[src/rtl/vga_timing_recovery.sv]
// rtl/vga_timing_recovery.sv - recovers 640x480@60 pixel coordinates and lock status from raw syncs
module vga_timing_recovery (
    input  logic        clk,
    input  logic        reset,
    input  logic        hsync_in,
    input  logic        vsync_in,
    input  logic [8:0]  rgb_in,
    output logic [9:0]  x,
    output logic [9:0]  y,
    output logic        pix_valid,
    output logic [8:0]  rgb_out,
    output logic        frame_start,
    output logic        locked,
    output logic [10:0] h_period,
    output logic [9:0]  v_lines,
    output logic [7:0]  err_count
);

    typedef enum logic [1:0] {SEARCH, ACQUIRE, LOCKED} state_t;

    state_t      state, state_next;
    logic [1:0]  good, good_next;
    logic        hs_d, vs_d;
    logic        h_fall, v_fall;
    logic [9:0]  hc, vc;
    logic [10:0] hp;
    logic [9:0]  vl;
    logic [9:0]  v_meas;
    logic        first_h, first_v, frame_bad;
    logic        h_err, v_err;
    logic        hc_wrap, visible;

    assign h_fall  = hs_d & ~hsync_in;
    assign v_fall  = vs_d & ~vsync_in;
    assign hc_wrap = !h_fall && (hc == 10'd799);
    assign locked  = (state == LOCKED);
    assign visible = locked && (hc < 10'd640) && (vc < 10'd480);

    // A line ending on the same clock as the frame still belongs to the frame being measured
    always_comb begin
        v_meas = vl;
        if (h_fall && (vl != 10'd1023))
            v_meas = vl + 10'd1;
    end

    assign h_err = h_fall && !first_h && (hp != 11'd800);
    assign v_err = v_fall && !first_v && (v_meas != 10'd525);

    always_comb begin
        state_next = state;
        good_next  = good;
        case (state)
            SEARCH: begin
                if (v_fall) begin
                    state_next = ACQUIRE;
                    good_next  = 2'd0;
                end
            end
            ACQUIRE: begin
                if (h_err || v_err) begin
                    good_next = 2'd0;
                end else if (v_fall) begin
                    if (frame_bad) begin
                        good_next = 2'd0;
                    end else if (good == 2'd1) begin
                        good_next  = 2'd2;
                        state_next = LOCKED;
                    end else begin
                        good_next = good + 2'd1;
                    end
                end
            end
            LOCKED: begin
                if (h_err || v_err)
                    state_next = SEARCH;
            end
            default: state_next = SEARCH;
        endcase
    end

    always_ff @(posedge clk) begin
        if (reset) begin
            state       <= SEARCH;
            good        <= 2'd0;
            hs_d        <= 1'b1;
            vs_d        <= 1'b1;
            hc          <= 10'd0;
            vc          <= 10'd0;
            hp          <= 11'd0;
            vl          <= 10'd0;
            first_h     <= 1'b1;
            first_v     <= 1'b1;
            frame_bad   <= 1'b0;
            h_period    <= 11'd0;
            v_lines     <= 10'd0;
            err_count   <= 8'd0;
            x           <= 10'd0;
            y           <= 10'd0;
            pix_valid   <= 1'b0;
            rgb_out     <= 9'd0;
            frame_start <= 1'b0;
        end else begin
            state <= state_next;
            good  <= good_next;
            hs_d  <= hsync_in;
            vs_d  <= vsync_in;

            if (h_fall)
                hc <= 10'd656;
            else if (hc == 10'd799)
                hc <= 10'd0;
            else
                hc <= hc + 10'd1;

            if (v_fall)
                vc <= 10'd490;
            else if (hc_wrap)
                vc <= (vc == 10'd524) ? 10'd0 : vc + 10'd1;

            if (h_fall) begin
                hp       <= 11'd1;
                h_period <= hp;
            end else if (hp != 11'd2047) begin
                hp <= hp + 11'd1;
            end

            if (v_fall) begin
                vl      <= 10'd0;
                v_lines <= v_meas;
            end else if (h_fall && (vl != 10'd1023)) begin
                vl <= vl + 10'd1;
            end

            if (h_fall)
                first_h <= 1'b0;
            if (v_fall)
                first_v <= 1'b0;

            if (v_fall)
                frame_bad <= 1'b0;
            else if (h_err)
                frame_bad <= 1'b1;

            if ((h_err || v_err) && (err_count != 8'd255))
                err_count <= err_count + 8'd1;

            x           <= hc;
            y           <= vc;
            pix_valid   <= visible;
            rgb_out     <= visible ? rgb_in : 9'd0;
            frame_start <= locked && (hc == 10'd0) && (vc == 10'd0);
        end
    end

endmodule

[config.mk]
export PLATFORM = asap7
export DESIGN_NAME = vga_timing_recovery
export DESIGN_NICKNAME = d
export VERILOG_FILES = /design/src/rtl/vga_timing_recovery.sv
export SDC_FILE = /design/constraint.sdc
export NUM_CORES = 1
export LEC_CHECK = 0
export BUFFER_PORTS_ARGS = -buffer_cell BUFx2_ASAP7_75t_R
export CAP_MARGIN = 25
export CELL_PAD_IN_SITES_DETAIL_PLACEMENT = 1
export CELL_PAD_IN_SITES_GLOBAL_PLACEMENT = 1
export CORE_UTILIZATION = 46
export CORNER = BC
export DETAILED_ROUTE_END_ITERATION = 8
export PLACE_DENSITY = 0.88
export SYNTH_ARGS = -nofsm -noshare
export SYNTH_HDL_FRONTEND = slang
export SYNTH_SLANG_ARGS = --single-unit
[constraint.sdc]
# times in ps, capacitances in fF
create_clock -name clk -period 360 [get_ports clk]
set_clock_uncertainty 20 [all_clocks]
set_input_delay 18 -clock clk [delete_from_list [all_inputs] [get_ports clk]]
set_output_delay 18 -clock clk [all_outputs]
set_load 0.5 [all_outputs]
Yosys cells after proc, flatten, opt, wreduce, memory -nomap -nowiden
Cells that the tools add are included.
{ "totals": {"regBits": 110, "latch_bits": 0, "ramBits": 0, "romBits": 0, "input_bits": 13, "output_inout_bits": 61, "word_cells": 100, "mem_count": 0} }
{ "classes": {"addsub": 6, "n_mul": 0, "n_div": 0, "magnitude_cmp": 2, "eq_ne": 17, "shifts": 0, "mux": 21, "bitwise_logic": 5, "reduce_logical": 27} }
{ "op_table": {"columns": ["operator", "n"], "rows": [
  ["2-to-1 mux 10 bit", 4],
  ["adder 10 x 1 -> 10 bit, second input constant", 3],
  ["2-to-1 mux 2 bit", 11],
  ["== test 10 bit, second input constant", 2],
  ["logical NOT 10 bit", 2],
  ["!= test 10 bit, second input constant", 2],
  ["2-to-1 mux 9 bit", 2],
  ["adder 11 x 1 -> 11 bit, second input constant", 1],
  ["logical AND 1 bit", 11],
  ["!= test 11 x 10 -> 1 bit, second input constant", 1],
  ["!= test 11 bit, second input constant", 1],
  ["less-than comparator 10 bit, second input constant", 1],
  ["less-than comparator 10 x 9 -> 1 bit, second input constant", 1],
  ["!= test 2 bit, second input constant", 5],
  ["adder 8 x 1 -> 8 bit, second input constant", 1],
  ["!= test 8 bit, second input constant", 1],
  ["case mux 2 bit (3 select lines)", 1],
  ["AND reduction 6 bit", 1],
  ["nonzero test 2 bit", 3],
  ["OR reduction 2 bit", 3],
  ["== test 2 x 1 -> 1 bit, second input constant", 2],
  ["case mux 2 bit (2 select lines)", 1],
  ["logical NOT 1 bit", 3],
  ["!= test 3 bit, second input constant", 1],
  ["other kinds (10)", 14]
]} }

Longest topological paths before layout
Gate-level depths: netlist of run 1.
{ "logic_depth": {"ltp_word": 9, "mapped_depth": 9, "depth_no_buf": 7} }

Least setup slack after synthesis of run 1
OpenSTA, ideal clock, no wires.
{ "synth_timing": {"path_type": "reg-to-reg", "start": "register vl[1]", "end": "register err_count[1]", "setup_ps": 15.0, "t_arrival_ps": 244.3, "setup_slack_ps": 80.7, "path_stages_with_launch": 10, "path_buffers": 2, "synth_period_minus_slack_ps": 279.3, "path_cell_list": "DFFHQNx1 -> OR5x1 -> BUFx6f -> OR5x1 -> OAI21x1 -> AND5x2 -> OA21x2 -> BUFx6f -> OA21x2 -> OA21x2"} }
{ "synth_via": {"elab_chain_cells": 7, "elab_cells_between_ends": 8, "cone_classes": "1 x add/sub; 2 x eq/ne; 1 x mux; 4 x reduce/logical"} }
{ "synth_lines": {"columns": ["element", "line", "source"], "rows": [
  ["start, declared", "27", "logic [9:0] vl;"],
  ["start signal, assigned", "131", "vl <= vl + 10'd1;"],
  ["parallel branches: the longest is 2 deep, another holds adder 10 x 1 -> 10 bit", null, null],
  ["2-to-1 mux 10 bit (*)", null, null],
  ["!= test 10 bit (*)", "47", "assign v_err = v_fall && !first_v && (v_meas != 10'd525);"],
  ["logical AND 1 bit (*)", "47", null],
  ["logical OR 1 bit (*)", "144", "if ((h_err || v_err) && (err_count != 8'd255))"],
  ["logical AND 1 bit (*)", "144", null],
  ["end signal, assigned", "145", "err_count <= err_count + 8'd1;"],
  ["end, declared", "16", "output logic [7:0] err_count"]
]} }
Mark *: on every way between the ends.
A chain may end at the register's enable or synchronous reset.

Worst setup path in the final report of run 1
{ "layout_timing": {"start": "register vl[1]", "end": "register err_count[6]"} }
The elaborated chain is that of the path after synthesis.

==> results of run 1 <==
where the power goes:
| group | switching [W] | total (W) | internal, W |
|---|---|---|---|
| clock network | 0.000162 | 0.000309 | 0.000146 |
| registers | 0.0000152 | 0.000489 | 0.000474 |
| logic | 0.0000426 | 0.0000876 | 0.0000449 |
| total | 0.000220 | 0.000886 | 0.000665 |
cells in the final DEF, fill, tap and decap left out, types with 3 or more instances in the layout:
cell,count
NOR2x1,40
NOR3x1,5
AND2x2,25
NAND2x1,24
BUFx3,3
AOI21x1,5
OR2x2,10
AND3x1,21
OA211x2,23
INVx1,78
XNOR2x2,5
AOI211x1,3
AND4x1,8
AND5x1,3
OAI21x1,22
BUFx4,9
XOR2x2,12
BUFx2,121
AO21x1,11
OA21x2,12
OR5x1,7
OR4x1,8
OAI22x1,11
DFFHQNx1,110
OR3x1,18
flip-flops by register name, indices dropped and copies added (netlist names):
signal,flops
err_count,8
first_h,1
first_v,1
frame_bad,1
frame_start,1
good,2
h_period,11
hc,10
hp,11
hs_d,1
pix_valid,1
rgb_out,9
state,2
v_lines,10
vc,10
vl,10
vs_d,1
x,10
y,10
kinds of logic after synthesis:
group,Yosys count,synth area share (%)
flops,110,47.12
compound gates,90,15.89
xor+xnor,19,4.519
simple gates,174,24.18
buf+inv,105,8.289
stage by stage:
step	utilization [%]	power (W)	setup WS (ps)
2_1_floorplan	-	0.0005701	80.67
5_1_grt	55.45	0.0009094	45.26
6_report	55.45	0.0008855	51.09
4_1_cts	55.45	0.0008889	53.69
3_5_place_dp	51.49	0.0005856	60.63
3_3_place_gp	51.49	0.0005838	64.90
synthesized netlist by cell type (10+ instances only):
master	n
AND2x2	25
OAI21x1	22
AO21x1	11
OA211x2	23
XOR2x2	12
OA21x2	12
INVx1	78
OAI22x1	11
OR2x2	10
DFFHQNx1	110
NOR2x1	40
AND3x1	21
OR3x1	18
BUFx2	21
NAND2x1	24
layout make-up:
type	instances	area [um2]	share of cell area (%)
Multi-Input combinational cell	283	30.36	38.10
Timing Repair Buffer	123	9.010	11.31
Sequential cell	110	32.08	40.26
Clock buffer	12	1.866	2.342
Inverter	78	3.412	4.282
Tap cell	88	2.566	3.220
Clock inverter	4	0.3937	0.4941
worst reg2reg max path, stage delays in order (launching register included):
cell      delay (ps)
DFFHQNx1          52
OR5x1             56
OR4x1             38
XNOR2x1           23
AND5x2            31
OA21x2            33
OR4x1             33
AOI211x1          11
worst paths after layout:
| check | cells past startpoint | slack (ps) | to |
|---|---|---|---|
| max | 7 | 51 | err_count[6]$_SDFFE_PP0P_ |
| min | 5 | 4 | first_h$_SDFFE_PP1P_ |
| max reg2reg | 7 | 51 | err_count[6]$_SDFFE_PP0P_ |
| min reg2reg | 1 | 16 | v_lines[1]$_SDFFE_PP0P_ |
per-layer routing:
metal,vias to the layer above,track usage (%),wire [um]
M6,0,0,0
M4,41,2.175,65
M3,142,18.26,685
M5,0,3.111,44
M1,1844,-,-
M2,2473,17.08,514
M7,-,0,0
==> flow_metrics.env, run 1 <==
export IMPL_viasPerCell=6.447
export IMPL_ys_seq_area_share_pct=47.12
export IMPL_synthDistinctLibCells=34
export IMPL_ant_nets=0
export IMPL_slew_viol_final=0
export IMPL_fin_cells=698
export IMPL_cts_resized=0
export IMPL_path_cells="OR5x1, OR4x1, XNOR2x1, AND5x2, OA21x2, OR4x1, AOI211x1"
export IMPL_synth_top_area_share_pct=47.12
export IMPL_gp_congestion=0.5456
export IMPL_core_area_um2=143.7
export IMPL_ir_worst_vdd_uv=4731
export IMPL_crit_buf_inv=0
export IMPL_drive_gt1_share_pct=38.20
export IMPL_hold_class="primary input to register"
export IMPL_cap_violations=0
export IMPL_dp_hpwl_um=870.7
export IMPL_std_cell_rows=44
export IMPL_cts_hold_buffers=47
export IMPL_critPathCaptureType="register"
export IMPL_async_flop_share_pct=0
export IMPL_io_buffers=73
export IMPL_hold_viol=0
export IMPL_track_usage_pct=8.389
export IMPL_tightest_slew_ps=176.7
export IMPL_placed_cell_area_um2=73.99
export IMPL_hold_slack_ps=4.229
export IMPL_fin_nets=618
export IMPL_fmax_mhz=3237
export IMPL_dieWidth_um=14.16
export IMPL_placedCellCount=635
export IMPL_r2r_start="vl[1]$_SDFF_PP0_"
export IMPL_finalSetupViolations=0
export IMPL_grt_first_pass_wirelength_um=2158
export IMPL_ys_top_cells_by_area="DFFHQNx1 (47%), NOR2x1 (5.1%), INVx1 (5.0%)"
export IMPL_syn_inst=498
export IMPL_dieArea_um2=200.6
export IMPL_slowest_delay_ps=55
export IMPL_overflow=0
export IMPL_ios=74
export IMPL_diodes=0
export IMPL_power_per_cell_area_nw_per_um2=11110
export IMPL_syn_to_final_growth_pct=17.05
export IMPL_syn_num_nets=511
export IMPL_layout_min_cycle_time_ps=308.9
export IMPL_min_period_over_period_pct=85.81
export IMPL_drtPass1Iterations=2
export IMPL_drtIter0Drc=107
export IMPL_yosysWarnings=1
export IMPL_p_leak_nw=47.82
export IMPL_synth_main_ff_cell="DFFHQNx1"
export IMPL_grt_pass1_vias=4556
export IMPL_cts_root_buf="BUFx4"
export IMPL_worst_path_most_repeated_cell="OR4x1"
export IMPL_fin_setup_tns_ps=0
export IMPL_vias=4500
export IMPL_status="complete, no violations"
export IMPL_cts_path_max_buffers=2
export IMPL_relSlewSlack_pct=44.79
export IMPL_cp_arrival_ps=327
export IMPL_clk_pin_slew_worst_paths_ps=23
export IMPL_die_h_um=14.16
export IMPL_syn_avg_cell_area_um2=0.1367
export IMPL_cts_setup_buffers=0
export IMPL_clk_latency_ps=51
export IMPL_cts_buffers=9
export IMPL_wire_per_inst_um=1.877
export IMPL_crit_fanout=12
export IMPL_post_route_drc_count=0
export IMPL_synth_seq_cells=110
export IMPL_rsz0062_at_grt="false"
export IMPL_hold_start="reset"
export IMPL_cts_sinks=110
export IMPL_design_area_um2=79.68
export IMPL_crit_type="register to register"
export IMPL_initial_core_util_pct=47.37
export IMPL_netlist_area_um2=68.07
export IMPL_start_kind="register"
export IMPL_crit_start="vl[1]$_SDFF_PP0_"
export IMPL_critPathTopFamily="simple AND/OR/NAND/NOR gates"
export IMPL_grt_max_degree=32
export IMPL_htree_levels=3
export IMPL_drt_total_wl_um=1310
export IMPL_tritoncts="built"
export IMPL_critPathRequiredTime_ps=378
export IMPL_fillers=1005
export IMPL_synth_top_area_cell="DFFHQNx1"
export IMPL_cp_slowest_cell="OR5x1"
Power figures use the tool's default switching activity.
==> inputs of run 2 (changes only) <==
CORE_UTILIZATION = 45   (was 46)
PLACE_DENSITY = 0.87   (was 0.88)
==> flow_metrics.env, run 2 (synthesized netlist as in run 1, its figures left out) <==
export IMPL_grt_busiest_layer="M3"
export IMPL_grt_use_m3_pct=16.42
export IMPL_cts_buffers=9
export IMPL_relSlewSlack_pct=44.33
export IMPL_clk_latency_ps=50
export IMPL_drtPass1Iterations=2
export IMPL_top_regs="h_period (11), hp (11)"
export IMPL_critPathRequiredTime_ps=378
export IMPL_io_buffers=73
export IMPL_layout_setup_ws_ps=53.56
export IMPL_finalSetupViolations=0
export IMPL_final_common_cell="BUFx2"
export IMPL_ios=74
export IMPL_tightest_slew_ps=178.1
export IMPL_hold_viol=0
export IMPL_drt_total_wl_um=1237
export IMPL_slowest_delay_ps=56
export IMPL_crit_buf_inv=0
export IMPL_drive_gt1_share_pct=38.20
export IMPL_mostFrequentLayoutCells="BUFx2 (121), DFFHQNx1 (110), INVx1 (78)"
export IMPL_cp_arrival_ps=324
export IMPL_worst_r2r_setup_slack_ps=54
export IMPL_fmax_mhz=3263
export IMPL_cts_sinks=110
export IMPL_p_leak_nw=47.49
export IMPL_wire_per_inst_um=1.767
export IMPL_slew_viol_final=0
export IMPL_hold_class="primary input to register"
export IMPL_cts_path_max_buffers=2
export IMPL_tritoncts="built"
export IMPL_cts_root_buf="BUFx4"
export IMPL_critPathCaptureType="register"
export IMPL_critPathTopFamily="simple AND/OR/NAND/NOR gates"
export IMPL_initial_core_util_pct=45.71
export IMPL_cts_resized=0
export IMPL_regArea_um2=32.08
export IMPL_placedCellCount=637
export IMPL_cts_setup_buffers=0
export IMPL_fillers=1017
export IMPL_cp_slowest_cell="OR5x1"
export IMPL_start_kind="register"
export IMPL_ir_worst_vdd_uv=2735
export IMPL_grt_first_pass_wirelength_um=2068
export IMPL_crit_type="register to register"
export IMPL_overflow=0
export IMPL_total_power_w=0.0008517
export IMPL_clk_pin_slew_worst_paths_ps=23
export IMPL_path_cells="OR5x1, OR4x1, XNOR2x1, AND5x2, OA21x2, OR4x1, AOI211x1"
export IMPL_track_usage_pct=7.581
export IMPL_drtIter0Drc=87
export IMPL_core_area_um2=148.9
export IMPL_worst_path_most_repeated_cell="OR4x1"
export IMPL_gp_congestion=0.5452
export IMPL_multi_input_area_um2=30.36
export IMPL_viasPerCell=6.336
export IMPL_layout_min_cycle_time_ps=306.4
export IMPL_grt_max_degree=32
export IMPL_post_route_drc_count=0
export IMPL_syn_to_final_growth_pct=16.73
export IMPL_status="complete, no violations"
export IMPL_grt_pass1_vias=4536
export IMPL_use_m2_pct=15.87
export IMPL_dieWidth_um=14.30
export IMPL_rsz0062_at_grt="false"
export IMPL_fin_setup_tns_ps=0
export IMPL_fin_nets=619
export IMPL_cap_violations=0
export IMPL_die_h_um=14.30
export IMPL_dp_hpwl_um=864.6
export IMPL_std_cell_rows=45
export IMPL_ant_nets=0
export IMPL_power_per_cell_area_nw_per_um2=10720
export IMPL_use_m4_pct=1.816
export IMPL_pre_cts_slack_ps=61.32
export IMPL_htree_levels=3
export IMPL_postLayoutCoreUtil_pct=53.35
export IMPL_vias=4435
export IMPL_crit_fanout=12
export IMPL_diodes=0
export IMPL_fin_cells=700
export IMPL_dieArea_um2=204.5
export IMPL_min_period_over_period_pct=85.12
==> run 2: final cells by class <==
type | instances | area share [%]
multi-input combinational | 283 | 38.20
tap | 90 | 3.303
inverter | 78 | 4.294
clock inverter | 3 | 0.3670
timing repair buffer | 124 | 11.43
sequential | 110 | 40.37
clock buffer | 12 | 2.037
==> run 2: what timing repair did <==
item	4_1_cts	5_1_grt
hold buffers	48	0
endpoints found under the setup margin	0	0
hold endpoints to repair	49	0
==> run 2: power by group <==
| part | leakage [nW] | internal [W] | switching, W |
|---|---|---|---|
| clock | 1.60 | 0.000123 | 0.000153 |
| combinational | 28.0 | 0.0000450 | 0.0000421 |
| sequential | 17.9 | 0.000474 | 0.0000152 |
==> run 2: per-layer routing <==
layer / vias to the layer above / share of wire (%) / wire, um
M2: 2399 / 41 / 511
M5: 0 / 2.7 / 34
M6: 0 / 0 / 0
M1: 1846 / - / -
M4: 40 / 4.3 / 53
M7: - / 0 / 0
M3: 150 / 52 / 639
==> run 2: worst paths after layout <==
kind,startpoint,to,depth (start not counted)
setup / recovery,vl[1]$_SDFF_PP0_,err_count[6]$_SDFFE_PP0P_,7
hold / removal,rgb_in[1],rgb_out[1]$_SDFF_PP0_,6
setup reg to reg,vl[1]$_SDFF_PP0_,err_count[6]$_SDFFE_PP0P_,7
hold reg to reg,v_lines[6]$_SDFFE_PP0P_,v_lines[6]$_SDFFE_PP0P_,1
==> run 2: worst reg2reg max path, stage by stage (launching register included) <==
cell and delay, ps:
DFFHQNx1 52, OR5x1 56, OR4x1 37, XNOR2x1 23, AND5x2 30, OA21x2 32
OR4x1 34, AOI211x1 11
==> run 2: metrics by stage <==
| stage | hold slack [ps] | cell area [um2] |
|---|---|---|
| after detailed placement | 13.07 | 74.05 |
| after CTS | 4.713 | 79.46 |
| after floorplan | 0.9524 | 68.07 |
| after global placement | 13.01 | 74.05 |
| after global routing | 5.510 | 79.46 |
| final | 6.658 | 79.46 |
